This run uses the ASAP7 PDK with modified .lib files. The gates' delay, capacitance and power values were changed, so the results differ from those of the original ASAP7. The other PDK files (.lef, .gds, wire RC) are unchanged.

`src/rtl/multiport_fifo_reader.sv`:
```
// multiport_fifo_reader
// Read-side adapter for the multi-port FIFO. Issues thermometer read bursts of
// up to LANES entries, packs the lanes that did not fail into a local buffer
// and replays them as a single-lane valid/ready stream in FIFO order.
//
// Ports:
//   clk, srst     clock and synchronous active-high reset
//   fifo_count    FIFO occupancy, used combinationally to size each burst
//   fifo_rd_en    per-lane read request (lanes 0..k-1), combinational
//   fifo_dout     returned data, lane i at [i*WIDTH +: WIDTH], valid one cycle after request
//   fifo_rd_fail  per-lane failure flag aligned with fifo_dout
//   m_data/m_valid/m_ready  registered single-beat output stream
//   err_count     saturating count of failed lanes
//
// Build option: define MPF_READER_ERRCNT_EN to implement err_count;
// otherwise err_count is tied to zero (failed lanes are still dropped).

module multiport_fifo_reader #(
    parameter int unsigned WIDTH = 32,
    parameter int unsigned LANES = 4,
    parameter int unsigned DEPTH = 16
) (
    input  logic                   clk,
    input  logic                   srst,
    input  logic [$clog2(DEPTH):0] fifo_count,
    output logic [LANES-1:0]       fifo_rd_en,
    input  logic [LANES*WIDTH-1:0] fifo_dout,
    input  logic [LANES-1:0]       fifo_rd_fail,
    output logic [WIDTH-1:0]       m_data,
    output logic                   m_valid,
    input  logic                   m_ready,
    output logic [15:0]            err_count
);

    localparam int unsigned KW = $clog2(LANES) + 1;

    typedef enum logic [1:0] {
        ST_IDLE,
        ST_WAIT,
        ST_DRAIN
    } state_t;

    state_t           state;
    logic [KW-1:0]    n_q;
    logic [KW-1:0]    head_q;
    logic [LANES-1:0] req_q;
    logic [WIDTH-1:0] beat_buf [LANES];

    logic [LANES-1:0] therm;
    logic             last_beat;
    logic             issue;
    logic [WIDTH-1:0] pack_buf [LANES];
    logic [KW-1:0]    pack_n;
    logic [WIDTH-1:0] next_data;

    // Lane i is requested when i < fifo_count; the loop bound caps the burst at LANES.
    always_comb begin
        therm = '0;
        for (int i = 0; i < int'(LANES); i++) begin
            if (int'(fifo_count) > i) therm[i] = 1'b1;
        end
    end

    // Requests leave from IDLE or on the handshake of the final buffered beat.
    assign last_beat  = (state == ST_DRAIN) && m_ready && (head_q == n_q - KW'(1));
    assign issue      = !srst && (fifo_count != '0) && ((state == ST_IDLE) || last_beat);
    assign fifo_rd_en = issue ? therm : '0;

    // Compact the requested, non-failed lanes into ascending slots.
    always_comb begin
        pack_n = '0;
        for (int j = 0; j < int'(LANES); j++) pack_buf[j] = '0;
        for (int i = 0; i < int'(LANES); i++) begin
            if (req_q[i] && !fifo_rd_fail[i]) begin
                for (int j = 0; j < int'(LANES); j++) begin
                    if (pack_n == KW'(j)) pack_buf[j] = fifo_dout[i*WIDTH +: WIDTH];
                end
                pack_n = pack_n + KW'(1);
            end
        end
    end

    // Beat following the one currently presented.
    always_comb begin
        next_data = '0;
        for (int j = 0; j < int'(LANES); j++) begin
            if (head_q + KW'(1) == KW'(j)) next_data = beat_buf[j];
        end
    end

    // Control FSM, buffer and registered output stream.
    always_ff @(posedge clk) begin
        if (srst) begin
            state   <= ST_IDLE;
            n_q     <= '0;
            head_q  <= '0;
            req_q   <= '0;
            m_valid <= 1'b0;
            m_data  <= '0;
            for (int j = 0; j < int'(LANES); j++) beat_buf[j] <= '0;
        end else begin
            req_q <= fifo_rd_en;
            case (state)
                ST_IDLE: begin
                    if (issue) state <= ST_WAIT;
                end
                ST_WAIT: begin
                    for (int j = 0; j < int'(LANES); j++) beat_buf[j] <= pack_buf[j];
                    n_q    <= pack_n;
                    head_q <= '0;
                    if (pack_n != '0) begin
                        state   <= ST_DRAIN;
                        m_valid <= 1'b1;
                        m_data  <= pack_buf[0];
                    end else begin
                        state <= ST_IDLE;
                    end
                end
                ST_DRAIN: begin
                    if (m_ready) begin
                        if (last_beat) begin
                            m_valid <= 1'b0;
                            head_q  <= '0;
                            state   <= issue ? ST_WAIT : ST_IDLE;
                        end else begin
                            head_q <= head_q + KW'(1);
                            m_data <= next_data;
                        end
                    end
                end
                default: state <= ST_IDLE;
            endcase
        end
    end

`ifdef MPF_READER_ERRCNT_EN
    logic [15:0]   err_q;
    logic [KW-1:0] fail_n;
    logic [16:0]   err_sum;

    // Failed lanes among those requested last cycle.
    always_comb begin
        fail_n = '0;
        for (int i = 0; i < int'(LANES); i++) begin
            if (req_q[i] && fifo_rd_fail[i]) fail_n = fail_n + KW'(1);
        end
    end

    assign err_sum = {1'b0, err_q} + 17'(fail_n);

    // Saturating failure counter, updated once per WAIT cycle.
    always_ff @(posedge clk) begin
        if (srst) begin
            err_q <= '0;
        end else if (state == ST_WAIT) begin
            err_q <= err_sum[16] ? 16'hFFFF : err_sum[15:0];
        end
    end

    assign err_count = err_q;
`else
    assign err_count = 16'h0000;
`endif

endmodule

```
`config.mk`:
```
export PLATFORM = asap7
export DESIGN_NAME = multiport_fifo_reader
export DESIGN_NICKNAME = d
export VERILOG_FILES = /design/src/rtl/multiport_fifo_reader.sv
export SDC_FILE = /design/constraint.sdc
export NUM_CORES = 1
export LEC_CHECK = 0
export BC_NLDM_LIB_FILES = /design/modified/asap7sc7p5t_AO_RVT_FF_nldm_211120.lib /design/modified/asap7sc7p5t_INVBUF_RVT_FF_nldm_220122.lib /design/modified/asap7sc7p5t_OA_RVT_FF_nldm_211120.lib /design/modified/asap7sc7p5t_SIMPLE_RVT_FF_nldm_211120.lib /design/modified/asap7sc7p5t_SEQ_RVT_FF_nldm_220123.lib
export BUFFER_PORTS_ARGS = -buffer_cell BUFx2_ASAP7_75t_R
export CORE_UTILIZATION = 35
export CORNER = BC
export CTS_CLUSTER_SIZE = 14
export DETAILED_ROUTE_END_ITERATION = 7
export PLACE_DENSITY = 0.53
export SLEW_MARGIN = 20
export SYNTH_ARGS = -nofsm -noshare
export SYNTH_HDL_FRONTEND = slang
export SYNTH_SLANG_ARGS = --single-unit
```
`constraint.sdc`:
```
# times in ps, capacitances in fF
create_clock -name clk -period 380 [get_ports clk]
set_input_delay 19 -clock clk [delete_from_list [all_inputs] [get_ports clk]]
set_output_delay 19 -clock clk [all_outputs]
set_load 1 [all_outputs]
```
`asap7_excerpts/config.mk`:
```
# Some lines of asap7/config.mk
# The design's config.mk overrides what is set with ?=.
export DONT_USE_CELLS          = *x1p*_ASAP7* *xp*_ASAP7*
export DONT_USE_CELLS          += SDF* ICG*
export MIN_ROUTING_LAYER       ?= M2
export MIN_CLK_ROUTING_LAYER   ?= M4
export MAX_ROUTING_LAYER       ?= M7
```
`asap7_excerpts/tech.lef`:
```
# Some lines of asap7/lef/asap7_tech_1x_201209.lef
LAYER M2
  TYPE ROUTING ;
  DIRECTION HORIZONTAL ;
  WIDTH 0.018 ;
  PITCH 0.045 0.036 ;
END M2
LAYER M3
  TYPE ROUTING ;
  DIRECTION VERTICAL ;
  PITCH 0.036 ;
  WIDTH 0.018 ;
END M3
LAYER M4
  TYPE ROUTING ;
  DIRECTION HORIZONTAL ;
  PITCH 0.048 ;
  WIDTH 0.024 ;
END M4
LAYER M5
  TYPE ROUTING ;
  DIRECTION VERTICAL ;
  PITCH 0.048 ;
  WIDTH 0.024 ;
END M5
LAYER M6
  TYPE ROUTING ;
  DIRECTION HORIZONTAL ;
  PITCH 0.064 ;
  WIDTH 0.032 ;
END M6
LAYER M7
  TYPE ROUTING ;
  DIRECTION VERTICAL ;
  PITCH 0.064 ;
  WIDTH 0.032 ;
  TYPE ROUTING ;
  DIRECTION VERTICAL ;
END M7
# Some lines of asap7/lef/asap7sc7p5t_28_R_1x_220121a.lef
SITE asap7sc7p5t
  CLASS CORE ;
  SIZE 0.054 BY 0.270 ;
END asap7sc7p5t
```
`asap7_excerpts/setRC.tcl`:
```
# Some lines of asap7/setRC.tcl
# kohm/um and fF/um, for estimates until the routed wires are extracted.
set_layer_rc -layer M2 -resistance 4.62311E-02 -capacitance 1.84542E-01
set_layer_rc -layer M3 -resistance 3.63251E-02 -capacitance 1.53955E-01
set_layer_rc -layer M4 -resistance 2.03083E-02 -capacitance 1.89434E-01
set_layer_rc -layer M5 -resistance 1.93005E-02 -capacitance 1.71593E-01
set_layer_rc -layer M6 -resistance 1.18619E-02 -capacitance 1.76146E-01
set_layer_rc -layer M7 -resistance 1.25311E-02 -capacitance 1.47030E-01
set_wire_rc -signal -resistance 3.23151E-02 -capacitance 1.73323E-01
set_wire_rc -clock -resistance 5.13971E-02 -capacitance 1.44549E-01
```
`asap7_excerpts/modified/cells.lib`:
```
/* modified .lib (not the original values) */
/* Excerpt of the modified library that the flow read. Cells: for some kinds of gate, the type with
   the most instances after synthesis of run 1. Some cells of the worst setup path after layout of
   run 1 are included. Delay tables are given for some arcs of that path, cut to the rows and
   columns near its slews and loads. Of an arc's conditions, only those that set its delay on the
   path are kept. Further tables are examples, with their first few index points only. Units and
   nominal conditions, the same in each file, are given once. Everything else is left out. */
/* /design/modified/asap7sc7p5t_AO_RVT_FF_nldm_211120.lib (modified) */
library (asap7sc7p5t_AO_RVT_FF_nldm_211120) {
  delay_model : table_lookup;
  capacitive_load_unit (1,ff);
  leakage_power_unit : "1pW";
  time_unit : "1ps";
  voltage_unit : "1V";
  input_threshold_pct_fall : 50;
  input_threshold_pct_rise : 50;
  nom_voltage : 0.77;
  output_threshold_pct_fall : 50;
  output_threshold_pct_rise : 50;
  slew_lower_threshold_pct_fall : 10;
  slew_lower_threshold_pct_rise : 10;
  slew_upper_threshold_pct_fall : 90;
  slew_upper_threshold_pct_rise : 90;
  lu_table_template (delay_template_7x7_x1) {
    variable_1 : input_net_transition;
    variable_2 : total_output_net_capacitance;
  }
  power_lut_template (power_template_7x7_x1) {
    variable_1 : input_transition_time;
    variable_2 : total_output_net_capacitance;
  }
  cell (AO222x2_ASAP7_75t_R) {
    area : 0.17496;
    leakage_power () {
      value : 82.8159;
    }
    pin (Y) {
      direction : output;
      function : "(A1 * A2) + (B1 * B2) + (C1 * C2)";
      internal_power () {
        related_pin : "C2";
        when : "(!A1 * !A2 * !B1 * !B2 * C1)";
        rise_power (power_template_7x7_x1) {
          index_1 ("5, 10, 20");
          index_2 ("1.44, 2.88, 5.76");
          values ( \
            "0.243678, 0.252662, 0.264112", \
            "0.238535, 0.247359, 0.259204", \
            "0.233431, 0.238203, 0.241836" \
          );
        }
      }
    }
    pin (A1) {
      direction : input;
      capacitance : 0.844572;
    }
    pin (A2) {
      direction : input;
      capacitance : 0.797467;
    }
    pin (B1) {
      direction : input;
      capacitance : 0.839279;
    }
    pin (B2) {
      direction : input;
      capacitance : 0.77523;
    }
    pin (C1) {
      direction : input;
      capacitance : 0.900261;
    }
    pin (C2) {
      direction : input;
      capacitance : 0.840907;
    }
  }
  cell (AOI21x1_ASAP7_75t_R) {
    area : 0.11664;
    pin (Y) {
      direction : output;
      function : "(!A1 * !B) + (!A2 * !B)";
      timing () {
        related_pin : "B";
        timing_sense : negative_unate;
        timing_type : combinational;
        when : "(A1 * !A2)";
        cell_fall (delay_template_7x7_x1) {
          index_1 ("5, 10, 20, 40");
          index_2 ("0.72, 1.44, 2.88, 5.76");
          values ( \
            "3.06972, 3.86718, 5.45624, 8.46249", \
            "3.8283, 4.79201, 6.36628, 9.42254", \
            "4.82443, 6.07316, 8.063, 11.2578", \
            "6.117, 7.76293, 10.4255, 14.5451" \
          );
        }
      }
    }
    pin (A1) {
      direction : input;
      capacitance : 1.71091;
    }
    pin (A2) {
      direction : input;
      capacitance : 1.50388;
    }
    pin (B) {
      direction : input;
      capacitance : 1.71344;
    }
  }
}
/* /design/modified/asap7sc7p5t_INVBUF_RVT_FF_nldm_220122.lib (modified) */
library (asap7sc7p5t_INVBUF_RVT_FF_nldm_211120) {
  lu_table_template (delay_template_7x7_x1) {
    variable_1 : input_net_transition;
    variable_2 : total_output_net_capacitance;
  }
  power_lut_template (power_template_7x7_x1) {
    variable_1 : input_transition_time;
    variable_2 : total_output_net_capacitance;
  }
  cell (BUFx2_ASAP7_75t_R) {
    area : 0.0729;
    leakage_power () {
      value : 100.895;
    }
    pin (Y) {
      direction : output;
      function : "A";
      timing () {
        related_pin : "A";
        timing_sense : positive_unate;
        timing_type : combinational;
        cell_rise (delay_template_7x7_x1) {
          index_1 ("10, 20, 40");
          index_2 ("1.44, 2.88");
          values ( \
            "13.9437, 16.1814", \
            "16.5945, 18.8182", \
            "20.1932, 22.4885" \
          );
        }
      }
      internal_power () {
        related_pin : "A";
        rise_power (power_template_7x7_x1) {
          index_1 ("5, 10");
          index_2 ("1.44, 2.88, 5.76");
          values ( \
            "0.193764, 0.202607, 0.211992", \
            "0.187964, 0.195664, 0.204598" \
          );
        }
      }
    }
    pin (A) {
      direction : input;
      capacitance : 0.721303;
    }
  }
  cell (INVx1_ASAP7_75t_R) {
    area : 0.04374;
    leakage_power () {
      value : 27.3976;
    }
    pin (Y) {
      direction : output;
      function : "!A";
      timing () {
        related_pin : "A";
        timing_sense : negative_unate;
        timing_type : combinational;
        cell_rise (delay_template_7x7_x1) {
          index_1 ("5, 10, 20");
          index_2 ("0.72, 1.44");
          values ( \
            "5.5599, 7.67398", \
            "7.14212, 9.4742", \
            "9.38125, 12.479" \
          );
        }
      }
    }
    pin (A) {
      direction : input;
      capacitance : 0.683716;
    }
  }
}
/* /design/modified/asap7sc7p5t_OA_RVT_FF_nldm_211120.lib (modified) */
library (asap7sc7p5t_OA_RVT_FF_nldm_211120) {
  lu_table_template (delay_template_7x7_x1) {
    variable_1 : input_net_transition;
    variable_2 : total_output_net_capacitance;
  }
  cell (OA21x2_ASAP7_75t_R) {
    area : 0.10206;
    leakage_power () {
      value : 81.6912;
    }
    pin (Y) {
      direction : output;
      function : "(A1 * B) + (A2 * B)";
    }
    pin (A1) {
      direction : input;
      capacitance : 0.649275;
    }
    pin (A2) {
      direction : input;
      capacitance : 0.680915;
    }
    pin (B) {
      direction : input;
      capacitance : 0.668137;
    }
  }
  cell (OAI22x1_ASAP7_75t_R) {
    area : 0.1458;
    pin (Y) {
      direction : output;
      function : "(!A1 * !A2) + (!B1 * !B2)";
      timing () {
        related_pin : "B2";
        timing_sense : negative_unate;
        timing_type : combinational;
        when : "(A1 * A2 * !B1)";
        cell_rise (delay_template_7x7_x1) {
          index_1 ("40, 80");
          index_2 ("5.76, 11.52");
          values ( \
            "18.6486, 26.8495", \
            "24.3734, 34.0112" \
          );
        }
      }
    }
    pin (A1) {
      direction : input;
      capacitance : 1.25752;
    }
    pin (A2) {
      direction : input;
      capacitance : 1.40195;
    }
    pin (B1) {
      direction : input;
      capacitance : 1.15961;
    }
    pin (B2) {
      direction : input;
      capacitance : 1.31172;
    }
  }
}
/* /design/modified/asap7sc7p5t_SIMPLE_RVT_FF_nldm_211120.lib (modified) */
library (asap7sc7p5t_SIMPLE_RVT_FF_nldm_250407) {
  lu_table_template (delay_template_7x7) {
    variable_1 : input_net_transition;
    variable_2 : total_output_net_capacitance;
  }
  cell (AND2x2_ASAP7_75t_R) {
    area : 0.08748;
    cell_leakage_power : 64.8865;
    leakage_power () {
      value : 64.8865;
    }
    pin (Y) {
      direction : output;
      function : "(A * B)";
    }
    pin (A) {
      direction : input;
      capacitance : 0.706909;
    }
    pin (B) {
      direction : input;
      capacitance : 0.721264;
    }
  }
  cell (AND4x1_ASAP7_75t_R) {
    area : 0.10206;
    pin (Y) {
      direction : output;
      function : "(A * B * C * D)";
      timing () {
        related_pin : "B";
        timing_sense : positive_unate;
        timing_type : combinational;
        cell_rise (delay_template_7x7) {
          index_1 ("20, 40");
          index_2 ("0.72, 1.44, 2.88");
          values ( \
            "20.663, 23.2259, 27.5266", \
            "23.424, 26.0607, 30.4538" \
          );
        }
      }
    }
    pin (A) {
      direction : input;
      capacitance : 0.821987;
    }
    pin (B) {
      direction : input;
      capacitance : 0.767324;
    }
    pin (C) {
      direction : input;
      capacitance : 0.765139;
    }
    pin (D) {
      direction : input;
      capacitance : 0.78757;
    }
  }
  cell (MAJx2_ASAP7_75t_R) {
    area : 0.13122;
    cell_leakage_power : 113.849;
    leakage_power () {
      value : 113.849;
    }
    pin (Y) {
      direction : output;
      function : "(A * B) + (A * C) + (B * C)";
      timing () {
        related_pin : "A";
        timing_sense : positive_unate;
        timing_type : combinational;
        cell_rise (delay_template_7x7) {
          index_1 ("5, 10");
          index_2 ("1.44, 2.88, 5.76");
          values ( \
            "9.71256, 11.2152, 13.7858", \
            "10.5567, 12.057, 14.6214" \
          );
        }
      }
    }
    pin (A) {
      direction : input;
      capacitance : 0.712896;
    }
    pin (B) {
      direction : input;
      capacitance : 1.35076;
    }
    pin (C) {
      direction : input;
      capacitance : 1.16322;
    }
  }
  cell (NAND2x1_ASAP7_75t_R) {
    area : 0.08748;
    cell_leakage_power : 51.8462;
    leakage_power () {
      value : 51.8462;
    }
    pin (Y) {
      direction : output;
      function : "(!A) + (!B)";
      timing () {
        related_pin : "A";
        timing_sense : negative_unate;
        timing_type : combinational;
        cell_rise (delay_template_7x7) {
          index_1 ("5, 10");
          index_2 ("0.72, 1.44");
          values ( \
            "4.96316, 6.24461", \
            "6.01215, 7.30125" \
          );
        }
      }
    }
    pin (A) {
      direction : input;
      capacitance : 1.59689;
    }
    pin (B) {
      direction : input;
      capacitance : 1.59921;
    }
  }
  cell (NOR2x1_ASAP7_75t_R) {
    area : 0.08748;
    cell_leakage_power : 24.3126;
    leakage_power () {
      value : 24.3126;
    }
    pin (Y) {
      direction : output;
      function : "(!A * !B)";
      timing () {
        related_pin : "A";
        timing_sense : negative_unate;
        timing_type : combinational;
        cell_rise (delay_template_7x7) {
          index_1 ("5, 10");
          index_2 ("0.72, 1.44");
          values ( \
            "6.17799, 7.89804", \
            "7.28769, 9.06264" \
          );
        }
      }
    }
    pin (A) {
      direction : input;
      capacitance : 1.3618;
    }
    pin (B) {
      direction : input;
      capacitance : 1.38024;
    }
  }
  cell (OR2x2_ASAP7_75t_R) {
    area : 0.08748;
    cell_leakage_power : 77.9633;
    leakage_power () {
      value : 77.9633;
    }
    pin (Y) {
      direction : output;
      function : "(A) + (B)";
      timing () {
        related_pin : "A";
        timing_sense : positive_unate;
        timing_type : combinational;
        cell_rise (delay_template_7x7) {
          index_1 ("5, 10");
          index_2 ("1.44, 2.88");
          values ( \
            "12.5697, 14.6423", \
            "13.9431, 16.0104" \
          );
        }
      }
    }
    pin (A) {
      direction : input;
      capacitance : 0.671719;
    }
    pin (B) {
      direction : input;
      capacitance : 0.669289;
    }
  }
  cell (TIELOx1_ASAP7_75t_R) {
    area : 0.04374;
    cell_leakage_power : 1.59875;
    leakage_power () {
      value : 1.59875;
    }
    pin (L) {
      direction : output;
      function : "0";
    }
  }
  cell (XNOR2x2_ASAP7_75t_R) {
    area : 0.16038;
    cell_leakage_power : 114.23;
    leakage_power () {
      value : 114.23;
    }
    pin (Y) {
      direction : output;
      function : "(A * B) + (!A * !B)";
      timing () {
        related_pin : "A";
        timing_sense : non_unate;
        timing_type : combinational;
        cell_rise (delay_template_7x7) {
          index_1 ("80, 160");
          index_2 ("2.88, 5.76");
          values ( \
            "34.616, 38.8601", \
            "40.9753, 45.2303" \
          );
        }
      }
    }
    pin (A) {
      direction : input;
      capacitance : 1.16882;
    }
    pin (B) {
      direction : input;
      capacitance : 1.09549;
    }
  }
}
/* /design/modified/asap7sc7p5t_SEQ_RVT_FF_nldm_220123.lib (modified) */
library (asap7sc7p5t_SEQ_RVT_FF_nldm_220123) {
  lu_table_template (delay_template_7x7) {
    variable_1 : input_net_transition;
    variable_2 : total_output_net_capacitance;
  }
  power_lut_template (passive_power_template_7x1) {
    variable_1 : input_transition_time;
  }
  cell (DFFHQNx1_ASAP7_75t_R) {
    area : 0.2916;
    leakage_power () {
      value : 99.4607;
    }
    pin (QN) {
      direction : output;
      function : "IQN";
      timing () {
        related_pin : "CLK";
        timing_sense : non_unate;
        timing_type : rising_edge;
        cell_rise (delay_template_7x7) {
          index_1 ("10, 20");
          index_2 ("11.52, 23.04");
          values ( \
            "63.6462, 91.6095", \
            "66.0061, 93.978" \
          );
        }
      }
    }
    pin (CLK) {
      direction : input;
      capacitance : 0.52723;
      internal_power () {
        when : "(!D * !QN)";
        fall_power (passive_power_template_7x1) {
          index_1 ("5, 10, 20");
          values ( \
            "0.781034, 0.774729, 0.769118" \
          );
        }
      }
    }
    pin (D) {
      direction : input;
      capacitance : 0.627563;
    }
    ff (IQN,IQNN) {
      clocked_on : "CLK";
      next_state : "!D";
    }
  }
}
```
# results with the modified .lib
== The excerpt's cells in the synthesized netlist of run 1 ==
Instances and area
  DFFHQNx1: number 173, area 50.447 µm²
  INVx1: number 165, area 7.217 µm²
  BUFx2: number 100, area 7.290 µm²
  AO222x2: number 93, area 16.271 µm²
  AND2x2: number 61, area 5.336 µm²
  OA21x2: number 42, area 4.287 µm²
  NAND2x1: number 27, area 2.362 µm²
  OR2x2: number 25, area 2.187 µm²
  NOR2x1: number 16, area 1.400 µm²
  AND4x1: number 9, area 0.919 µm²
  OAI22x1: number 8, area 1.166 µm²
  AOI21x1: number 7, area 0.816 µm²
  XNOR2x2: number 6, area 0.962 µm²
  MAJx2: number 1, area 0.131 µm²
  TIELOx1: number 1, area 0.044 µm²
  types not in the excerpt (23): number 370, area 44.440 µm²
  total: number 1104, area 145.275 µm²

== Worst setup path after layout of run 1, arc by arc ==
Extracted parasitics: loads include the wires, and delays are computed at the effective capacitance, not at the whole load.
Start of the path
  kind: reg-to-output
  clock arrival at the launching flip-flop: 67.3 ps
Arcs
  DFFHQNx1: arc CLK -> QN, edge in and out rise -> rise, wire delay to the input 0.0 ps, input transition 13.8 ps, fanout 18, load 22.61 fF, arc delay 88.3 ps
  XNOR2x2: arc A -> Y, edge in and out rise -> rise, wire delay to the input 4.6 ps, input transition 136.5 ps, fanout 2, load 3.68 fF, arc delay 40.1 ps
  AOI21x1: arc B -> Y, edge in and out rise -> fall, wire delay to the input 0.3 ps, input transition 18.3 ps, fanout 1, load 1.46 fF, arc delay 5.9 ps
  AO31x2: arc B -> Y, edge in and out fall -> fall, wire delay to the input 0.1 ps, input transition 8.9 ps, fanout 27, load 37.03 fF, arc delay 29.7 ps
  OAI22x1: arc B2 -> Y, edge in and out fall -> rise, wire delay to the input 9.9 ps, input transition 68.7 ps, fanout 9, load 8.19 fF, arc delay 26.0 ps
  AND4x1: arc B -> Y, edge in and out rise -> rise, wire delay to the input 1.8 ps, input transition 38.9 ps, fanout 1, load 0.84 fF, arc delay 23.7 ps
  BUFx2: arc A -> Y, edge in and out rise -> rise, wire delay to the input 0.1 ps, input transition 11.3 ps, fanout 1, load 1.17 fF, arc delay 13.8 ps
End of the path
  data arrival time: 311.7 ps
  data required time: 361.0 ps
  setup slack: 49.3 ps

# results with the modified .lib
==> impl_metrics.env, run 1 <==
export IMPL_status="complete, no violations"
export IMPL_yosysWarnings=1
export IMPL_drtIter0Drc=316
export IMPL_rsz0062_at_grt="false"
export IMPL_clk_latency_ps=69
export IMPL_cts_made_buffers=17
export IMPL_crit_cells=6
export IMPL_cts_setup_buffers=0
export IMPL_final_cells=1836
export IMPL_drcViolationCount=0
export IMPL_cp_slowest_cell="DFFHQNx1"
export IMPL_worstMarginPinSlew_ps=160
export IMPL_leakage_nw=101
export IMPL_cp_data_required_time_ps=361
export IMPL_fmax_mhz=3020
export IMPL_critPathMaxStageDelay_ps=88
export IMPL_synthFlopType="DFFHQNx1"
export IMPL_critPathTopFamily="flip-flops"
export IMPL_yosys_cell_types_count=38
export IMPL_clk_path_buf_depth=2
export IMPL_via_per_inst=7.68
export IMPL_start_kind="flip-flop"
export IMPL_criticalPathCategory="flip-flop to primary output"
export IMPL_drive_gt1_frac=0.585
export IMPL_avgRoutedWirePerCell_um=2.69
export IMPL_m4WireLength_um=570
export IMPL_min_delay_start="srst"
export IMPL_num_rows=75
export IMPL_setup_viol_count_final=0
export IMPL_htree_levels=4
export IMPL_vias=14105
export IMPL_synthArstFlopShare=0
export IMPL_gp_congestion=0.558
export IMPL_initial_utilization=0.353
export IMPL_rrSetupSlack_ps=111
export IMPL_synth_comb_area_leader="compound AO/OA/AOI/OAI gates"
export IMPL_seqCellArea_um2=50.5
export IMPL_synth_cells=1104
export IMPL_grt_pass1_wl_mm=6.95
export IMPL_dp_hpwl_mm=2.93
export IMPL_grt_max_degree=66
export IMPL_gr_total_overflow=0
export IMPL_dp_cells=1345
export IMPL_area_growth_pct=33.9
export IMPL_maxSlewViolCount=0
export IMPL_m2_length_mm=1.90
export IMPL_timing_rr_start="req_q[0]$_SDFF_PP0_"
export IMPL_end_kind="primary output"
export IMPL_fp_dieH_um=22.4
export IMPL_fp_dieArea_um2=501
export IMPL_final_common_cell="BUFx2"
export IMPL_crit_arrival_ps=312
export IMPL_relSlewSlack=0.499
export IMPL_finalHoldViolCount=0
export IMPL_critical_path_startpoint="head_q[2]$_SDFFE_PP0P_"
export IMPL_first_pass_iters=4
export IMPL_synthAdderAreaFrac=0.000903
export IMPL_num_nets_final=1813
export IMPL_synth_compound_area_share=0.398
export IMPL_yosys_area_share_simple=0.126
export IMPL_critPathBufInv=1
export IMPL_ioPinCount=193
export IMPL_cts_resized_gates=0
export IMPL_ir_drop_v=0.00398
export IMPL_synth_area_um2=145
export IMPL_ant_nets=0
export IMPL_avgSynthCellArea_um2=0.132
export IMPL_maxCapViolCount=0
export IMPL_final_cell_mix="BUFx2, DFFHQNx1, INVx1"
export IMPL_gr_usage_all_layers=0.112
export IMPL_setup_tns_ps=0
export IMPL_cts_sinks=173
export IMPL_crit_chain="XNOR2x2 > AOI21x1 > AO31x2 > OAI22x1 > AND4x1 > BUFx2"
export IMPL_synth_seq_cells=173
export IMPL_layout_worst_path_cycle_share=0.870
export IMPL_diodes=0
export IMPL_cts_tree="done"
export IMPL_hold_path_depth=4
export IMPL_die_x_um=22.4
export IMPL_skew_ps=6.14
export IMPL_io_buffers=176
export IMPL_synthXorXnorAreaFrac=0.0102
export IMPL_nFillCells=2167
export IMPL_power_density_nw_per_um2=9880
export IMPL_min_path_type="primary input to flip-flop"
export IMPL_multi_input_area_um2=77.8
export IMPL_cts_root_buffer="BUFx4"
export IMPL_layout_min_cycle_time_ps=331
export IMPL_hold_buffers=279
export IMPL_grt_pass1_vias=12125
export IMPL_crit_fanout=27
export IMPL_r2r_cells=6
export IMPL_wl_m3_mm=2.35
export IMPL_wirelength_mm=4.94
export IMPL_clk_pin_slew_worst_paths_ps=15
export IMPL_core_area_um2=411
export IMPL_synth_seq_area_share=0.347
-- routing by layer --
layer	vias up	share of wire	track usage
M7	-	0	0
M6	0	0	0
M1	5225	-	-
M5	0	0.024	0.0193
M2	7685	0.38	0.267
M3	1058	0.48	0.226
M4	137	0.12	0.0344
-- synth_stat cells (4+ instances only) --
library cell,count,share of area
OR2x2,25,0.015
NAND2x1,27,0.016
AND2x2,61,0.037
XNOR2x2,6,0.0066
OA21x2,42,0.030
AO32x1,33,0.026
OAI22x1,8,0.0080
AOI221x1,16,0.022
AO22x1,74,0.067
OA33x2,5,0.0050
AND3x1,40,0.024
AO222x2,93,0.11
AO21x1,75,0.045
INVx2,4,0.0016
OR4x1,10,0.0070
BUFx2,100,0.050
BUFx3,18,0.011
NOR2x1,16,0.0096
AO221x1,13,0.013
OR3x1,13,0.0078
AND4x1,9,0.0063
DFFHQNx1,173,0.35
OA211x2,25,0.020
OA22x2,14,0.014
INVx1,165,0.050
AOI21x1,7,0.0056
AO31x2,17,0.027
-- metrics by stage --
stage / power [W] / hold WS [ps] / util / instance area (um2) / setup slack, ps
after floorplan: 0.00118 / 17.5 / - / 146 / 208
after global placement: 0.00127 / 32.8 / 0.378 / 156 / 125
after detailed placement: 0.00127 / 33.0 / 0.378 / 156 / 124
after CTS: 0.00188 / -31.0 / 0.441 / 181 / 54.0
after global routing: 0.00196 / -0.0238 / 0.473 / 194 / 42.0
final: 0.00192 / 1.66 / 0.473 / 194 / 49.3
-- layout make-up --
| type | instances | share of cell area |
|---|---|---|
| Clock buffer | 20 | 0.0197 |
| Timing Repair Buffer | 656 | 0.248 |
| Clock inverter | 12 | 0.00847 |
| Multi-Input combinational cell | 640 | 0.400 |
| Tap cell | 150 | 0.0225 |
| Inverter | 169 | 0.0383 |
| Sequential cell | 173 | 0.260 |
| Tie cell | 16 | 0.00360 |
-- registers in the layout, indices dropped and copies added (netlist names) --
name,flops
n_q,3
req_q,4
state,2
head_q,3
m_data,32
beat_buf,128
m_valid,1
-- path summary, 6_finish.rpt --
kind                                                 endpoint
worst min-delay path            beat_buf[1][29]$_SDFFCE_PN0P_
worst min register to register   beat_buf[0][4]$_SDFFCE_PN0P_
worst max-delay path                            fifo_rd_en[2]
worst max register to register  beat_buf[2][25]$_SDFFCE_PN0P_
-- where the power goes --
group | leakage (nW) | internal [W] | switching (W)
sequential | 18.8 | 0.000783 | 0.0000185
combinational | 77.6 | 0.000244 | 0.000295
clock | 5.03 | 0.000260 | 0.000320
-- worst reg2reg max path: stages, from the launching register on --
cell      delay, ps
DFFHQNx1         48
NOR2x2           36
AND2x2           28
BUFx3            39
AND2x2           65
AO222x2          34
BUFx2            13
-- cells by family after synthesis --
family                   count (synthesis)
AO/OA/AOI/OAI                          425
XOR/XNOR                                 9
adder cells (fa/ha/maj)                  1
buffers and inverters                  290
flip-flops                             173
other                                    1
AND/OR/NAND/NOR                        205
Power figures use the tool's default switching activity.
==> run 2: changes to the inputs <==
--- a/config.mk
+++ b/config.mk
@@ -9,2 +9,4 @@
 export BUFFER_PORTS_ARGS = -buffer_cell BUFx2_ASAP7_75t_R
+export CELL_PAD_IN_SITES_DETAIL_PLACEMENT = 0
+export CELL_PAD_IN_SITES_GLOBAL_PLACEMENT = 1
 export CORE_UTILIZATION = 35
@@ -13,3 +15,4 @@
 export DETAILED_ROUTE_END_ITERATION = 7
-export PLACE_DENSITY = 0.53
+export HOLD_SLACK_MARGIN = 2.0
+export PLACE_DENSITY = 0.64
 export SLEW_MARGIN = 20
--- a/constraint.sdc
+++ b/constraint.sdc
@@ -4,2 +4,2 @@
 set_output_delay 19 -clock clk [all_outputs]
-set_load 1 [all_outputs]
+set_load 0.5 [all_outputs]
# results with the modified .lib
==> run 2 against run 1 <==
Effect of this change: fmax is 0.24% lower; global-route usage is 0.16 points lower; count of clock-buffer cells in the layout stayed put; worst setup slack worse by 0.78 ps; clock skew is 0.17 ps lower; total power is 0.15% higher; hold slack better by 2.7 ps; first-iteration DRC count is 7.3% higher; clock power is 1% lower; sequential power hardly changed; sequential cell count stayed put; largest cell class unchanged.
==> impl_metrics.env, run 2 (synthesized netlist as in run 1, its figures left out) <==
export IMPL_crit_chain="INVx2 > OR4x1 > AO31x2 > OAI22x1 > AND4x1 > BUFx2"
export IMPL_min_to="beat_buf[0][3]$_SDFFCE_PN0P_"
export IMPL_rrSetupSlack_ps=101
export IMPL_cts_resized_gates=0
export IMPL_relSlewSlack=0.413
export IMPL_ant_nets=0
export IMPL_min_delay_start="fifo_dout[67]"
export IMPL_clk_path_buf_depth=2
export IMPL_maxSlewViolCount=0
export IMPL_initial_utilization=0.353
export IMPL_crit_arrival_ps=313
export IMPL_fp_dieArea_um2=501
export IMPL_area_growth_pct=36.0
export IMPL_largest_reg_flops=128
export IMPL_timing_rr_start="req_q[0]$_SDFF_PP0_"
export IMPL_hold_path_depth=6
export IMPL_htree_levels=4
export IMPL_critPathMaxStageDelay_ps=84
export IMPL_cp_slowest_cell="DFFHQNx2"
export IMPL_ir_drop_v=0.00342
export IMPL_drive_gt1_frac=0.594
export IMPL_largest_register="beat_buf"
export IMPL_setup_tns_ps=0
export IMPL_crit_fanout=30
export IMPL_criticalPathCategory="flip-flop to primary output"
export IMPL_vias=13977
export IMPL_reg_top3="beat_buf (128), m_data (32), req_q (4)"
export IMPL_cts_made_buffers=17
export IMPL_power_density_nw_per_um2=9740
export IMPL_maxCapViolCount=0
export IMPL_cts_root_buffer="BUFx4"
export IMPL_clk_pin_slew_worst_paths_ps=15
export IMPL_worstMarginPinSlew_ps=188
export IMPL_core_area_um2=411
export IMPL_multi_input_area_um2=77.8
export IMPL_r2r_cells=6
export IMPL_drtIter0Drc=339
export IMPL_end_kind="primary output"
export IMPL_dp_cells=1343
export IMPL_fp_dieH_um=22.4
export IMPL_status="complete, no violations"
export IMPL_fmax_mhz=3020
export IMPL_dp_hpwl_mm=2.93
export IMPL_start_kind="flip-flop"
export IMPL_setup_viol_count_final=0
export IMPL_critPathTopFamily="flip-flops"
export IMPL_rsz0062_at_grt="false"
export IMPL_cts_setup_buffers=0
export IMPL_gr_total_overflow=0
export IMPL_layout_worst_path_cycle_share=0.872
export IMPL_gr_usage_all_layers=0.111
export IMPL_holdWs_ps=4.36
export IMPL_grt_pass1_wl_mm=6.86
export IMPL_drcViolationCount=0
export IMPL_gp_congestion=0.565
export IMPL_final_cells=1875
export IMPL_via_per_inst=7.45
export IMPL_grt_max_degree=103
export IMPL_nFillCells=2197
export IMPL_min_path_type="primary input to flip-flop"
export IMPL_die_x_um=22.4
export IMPL_first_pass_iters=4
export IMPL_finalHoldViolCount=0
export IMPL_final_common_cell="BUFx2"
export IMPL_cp_data_required_time_ps=361
export IMPL_grt_pass1_vias=12107
export IMPL_skew_ps=5.97
export IMPL_cts_tree="done"
export IMPL_critPathBufInv=2
export IMPL_ioPinCount=193
export IMPL_cts_sinks=173
export IMPL_wirelength_mm=4.85
export IMPL_avgRoutedWirePerCell_um=2.59
export IMPL_layout_min_cycle_time_ps=332
export IMPL_seqCellArea_um2=50.5
export IMPL_r2r_end="beat_buf[2][6]$_SDFFCE_PN0P_"
export IMPL_hold_buffers=277
export IMPL_final_cell_mix="BUFx2, DFFHQNx1, INVx1"
export IMPL_leakage_nw=104
export IMPL_num_rows=75
export IMPL_diodes=0
export IMPL_clk_latency_ps=69
export IMPL_num_nets_final=1852
export IMPL_io_buffers=176
run 2: changes by cell type in the layout (fill, tap and decap cells not counted):
cell / before / now
BUFx2: 635 / 676
INVx3: 1 / 3
CKINVDCx8: 0 / 1
INVx5: 6 / 3
BUFx3: 20 / 16
BUFx6f: 3 / 5
run 2: through the flow:
stage	setup slack [ps]	total power (W)	area, um2	utilization
floorplan	208	0.00118	146	-
global placement	120	0.00126	155	0.378
detailed placement	119	0.00126	155	0.378
CTS	46.4	0.00186	181	0.441
global route	37.5	0.00197	198	0.480
finish	48.5	0.00192	198	0.480
run 2: worst reg2reg max path, stage delays in order (launching register included):
cell      delay [ps]
DFFHQNx1          47
NOR2x2            35
AND2x2            37
BUFx3             40
AND2x2            70
AO222x2           33
BUFx2             12
run 2: routing by layer:
metal,wire length [um],track usage,up-vias
M6,0,0,0
M1,-,-,5305
M7,0,0,-
M3,2340,0.222,919
M4,441,0.0314,130
M5,120,0.0221,0
M2,1950,0.264,7623
run 2: layout make-up:
type                       instances  share of cell area
clock inverter                    12             0.00915
tap                              150              0.0221
inverter                         169              0.0377
tie                               16             0.00354
timing repair buffer             695               0.259
sequential                       173               0.255
multi-input combinational        640               0.394
clock buffer                      20              0.0194
run 2: worst max-delay path by stage:
stage	depth (start not counted)	slack, ps	end	from
4_1_cts	6	46	fifo_rd_en[2]	head_q[1]$_SDFFE_PP0P_
2_1_floorplan	7	208	m_data[10]$_SDFFE_PP0P_	head_q[2]$_SDFFE_PP0P_
3_3_place_gp	6	120	m_data[11]$_SDFFE_PP0P_	req_q[0]$_SDFF_PP0_
6_report	6	48	fifo_rd_en[2]	head_q[1]$_SDFFE_PP0P_
5_1_grt	6	38	fifo_rd_en[2]	head_q[1]$_SDFFE_PP0P_
3_5_place_dp	6	119	m_data[11]$_SDFFE_PP0P_	req_q[0]$_SDFF_PP0_
run 2: power breakdown:
part | total, W | internal, W | switching (W)
logic | 0.000548 | 0.000254 | 0.000294
registers | 0.000802 | 0.000783 | 0.0000189
clock network | 0.000573 | 0.000260 | 0.000313
total | 0.00192 | 0.00130 | 0.000626
==> run 3: changes to the inputs <==
CTS_BUF_LIST = BUFx4_ASAP7_75t_R   (was default)
# results with the modified .lib
==> run 3 against run 2 <==
Effect of this change: wire length shrank 1.7%; count of clock-buffer cells in the layout shrank 3; die area is the same; via count shrank 1.9%; hold slack gained 1.2 ps; critical path type unchanged; critical endpoint unchanged.
==> impl_metrics.env, run 3 (synthesized netlist as in run 1, its figures left out) <==
export IMPL_r2r_cells=6
export IMPL_cts_root_buffer="BUFx4"
export IMPL_diodes=0
export IMPL_ant_nets=0
export IMPL_gp_congestion=0.565
export IMPL_setup_tns_ps=0
export IMPL_cts_setup_buffers=0
export IMPL_postLayoutCellArea_um2=188
export IMPL_cts_tree="done"
export IMPL_critPathTopFamily="flip-flops"
export IMPL_vias=13710
export IMPL_num_nets_final=1746
export IMPL_crit_chain="INVx2 > OR4x1 > AO31x2 > OAI22x1 > AND4x1 > BUFx2"
export IMPL_post_place_ws_ps=119
export IMPL_grt_pass1_wl_mm=6.85
export IMPL_rsz0062_at_grt="false"
export IMPL_crit_fanout=30
export IMPL_status="complete, no violations"
export IMPL_critPathMaxStageDelay_ps=85
export IMPL_setup_viol_count_final=0
export IMPL_cp_data_required_time_ps=361
export IMPL_initial_utilization=0.353
export IMPL_rrSetupSlack_ps=102
export IMPL_skew_ps=5.30
export IMPL_m2_length_mm=1.92
export IMPL_htree_levels=4
export IMPL_finalHoldViolCount=0
export IMPL_clk_pin_slew_worst_paths_ps=22
export IMPL_ioPinCount=193
export IMPL_num_rows=75
export IMPL_wl_m3_mm=2.28
export IMPL_cp_slowest_cell="DFFHQNx2"
export IMPL_grt_pass1_vias=12081
export IMPL_cts_sinks=173
export IMPL_placed_area_um2=155
export IMPL_drive_gt1_frac=0.568
export IMPL_maxSlewViolCount=0
export IMPL_io_buffers=176
export IMPL_layout_worst_path_cycle_share=0.855
export IMPL_end_kind="primary output"
export IMPL_largest_reg_flops=128
export IMPL_drcViolationCount=0
export IMPL_min_path_type="primary input to flip-flop"
export IMPL_worstMarginPinSlew_ps=201
export IMPL_largest_register="beat_buf"
export IMPL_holdWs_ps=5.60
export IMPL_hold_path_depth=5
export IMPL_relSlewSlack=0.373
export IMPL_clk_path_buf_depth=2
export IMPL_p_int_w=0.00112
export IMPL_cts_made_buffers=17
export IMPL_fp_dieH_um=22.4
export IMPL_final_common_cell="BUFx2"
export IMPL_reg_top3="beat_buf (128), m_data (32), req_q (4)"
export IMPL_dp_hpwl_mm=2.93
export IMPL_first_pass_iters=4
export IMPL_power_density_nw_per_um2=9140
export IMPL_layout_min_cycle_time_ps=325
export IMPL_final_cell_mix="BUFx2, DFFHQNx1, INVx1"
export IMPL_maxCapViolCount=0
export IMPL_wirelength_mm=4.77
export IMPL_leakage_nw=94.9
export IMPL_gr_usage_all_layers=0.110
export IMPL_finalPower_w=0.00172
export IMPL_fmax_mhz=3080
export IMPL_core_area_um2=411
export IMPL_cts_resized_gates=0
export IMPL_seqPwrFrac=0.464
export IMPL_criticalPathCategory="flip-flop to primary output"
export IMPL_start_kind="flip-flop"
export IMPL_die_x_um=22.4
export IMPL_ir_drop_v=0.00329
export IMPL_drtIter0Drc=320
export IMPL_p_comb_frac=0.301
export IMPL_worst_slack_ps=55.2
export IMPL_grt_max_degree=103
export IMPL_p_sw_frac=0.345
export IMPL_crit_cells=6
export IMPL_area_growth_pct=29.3
export IMPL_gr_total_overflow=0
export IMPL_avgRoutedWirePerCell_um=2.70
export IMPL_critPathBufInv=2
export IMPL_crit_arrival_ps=306
export IMPL_via_per_inst=7.75
export IMPL_p_clk_frac=0.235
export IMPL_p_switching_w=0.000593
export IMPL_clk_latency_ps=61
export IMPL_m4WireLength_um=450
export IMPL_fp_dieArea_um2=501
==> run 3: cell count changes in the layout (fill, tap and decap cells not counted), sizes merged <==
cell / previous run / this run
INV: 178 / 181
BUF: 715 / 606
==> run 3: area by class of cell <==
cell class / instances / area, um2
clock buffers: 17 / 1.74
clock inverters: 15 / 1.98
fillers: 2220 / 223
inverters: 169 / 7.45
multi-input cells: 640 / 77.8
flip-flops and latches: 173 / 50.5
well taps: 150 / 4.37
tie cells: 16 / 0.700
repair buffers: 589 / 43.4
==> run 3: worst reg2reg max path: cells and delay by family (launching register included) <==
family	cells	stage delay, ps
compound gates	1	26
buf+inv	2	53
simple gates	3	144
flops	1	48
==> run 3: power groups by stage <==
stage	logic [W]	clock network, W	registers (W)
CTS	0.000485	0.000406	0.000797
global placement	0.000436	0	0.000827
detailed placement	0.000436	0	0.000827
floorplan	0.000353	0	0.000823
global route	0.000535	0.000426	0.000798
finish	0.000516	0.000404	0.000797
==> run 3: routing by layer <==
| metal | part of all wire | GRT usage | vias up |
|---|---|---|---|
| M2 | 0.40 | 0.264 | 7511 |
| M4 | 0.094 | 0.0299 | 130 |
| M5 | 0.026 | 0.0210 | 0 |
| M7 | 0 | 0 | - |
| M3 | 0.48 | 0.222 | 976 |
| M1 | - | - | 5093 |
| M6 | 0 | 0 | 0 |
==> run 3: final timing paths <==
path | start | endpoint
max | head_q[1]$_SDFFE_PP0P_ | fifo_rd_en[2]
min | fifo_dout[103] | beat_buf[3][7]$_SDFFCE_PN0P_
min reg2reg | m_valid$_SDFFE_PP0P_ | m_valid$_SDFFE_PP0P_
max reg2reg | req_q[0]$_SDFF_PP0_ | beat_buf[2][31]$_SDFFCE_PN0P_
==> run 3: timing repair <==
| action | 4_1_cts | 5_1_grt |
|---|---|---|
| hold endpoints to repair | 172 | 86 |
| hold buffers | 277 | 117 |
| setup endpoints to repair | 0 | 0 |
==> run 3: per-stage QoR <==
stage / std cells / utilization
2_1_floorplan: 1119 / -
5_1_grt: 1769 / 0.457
3_3_place_gp: 1343 / 0.378
4_1_cts: 1652 / 0.436
3_5_place_dp: 1343 / 0.378
6_report: 1769 / 0.457
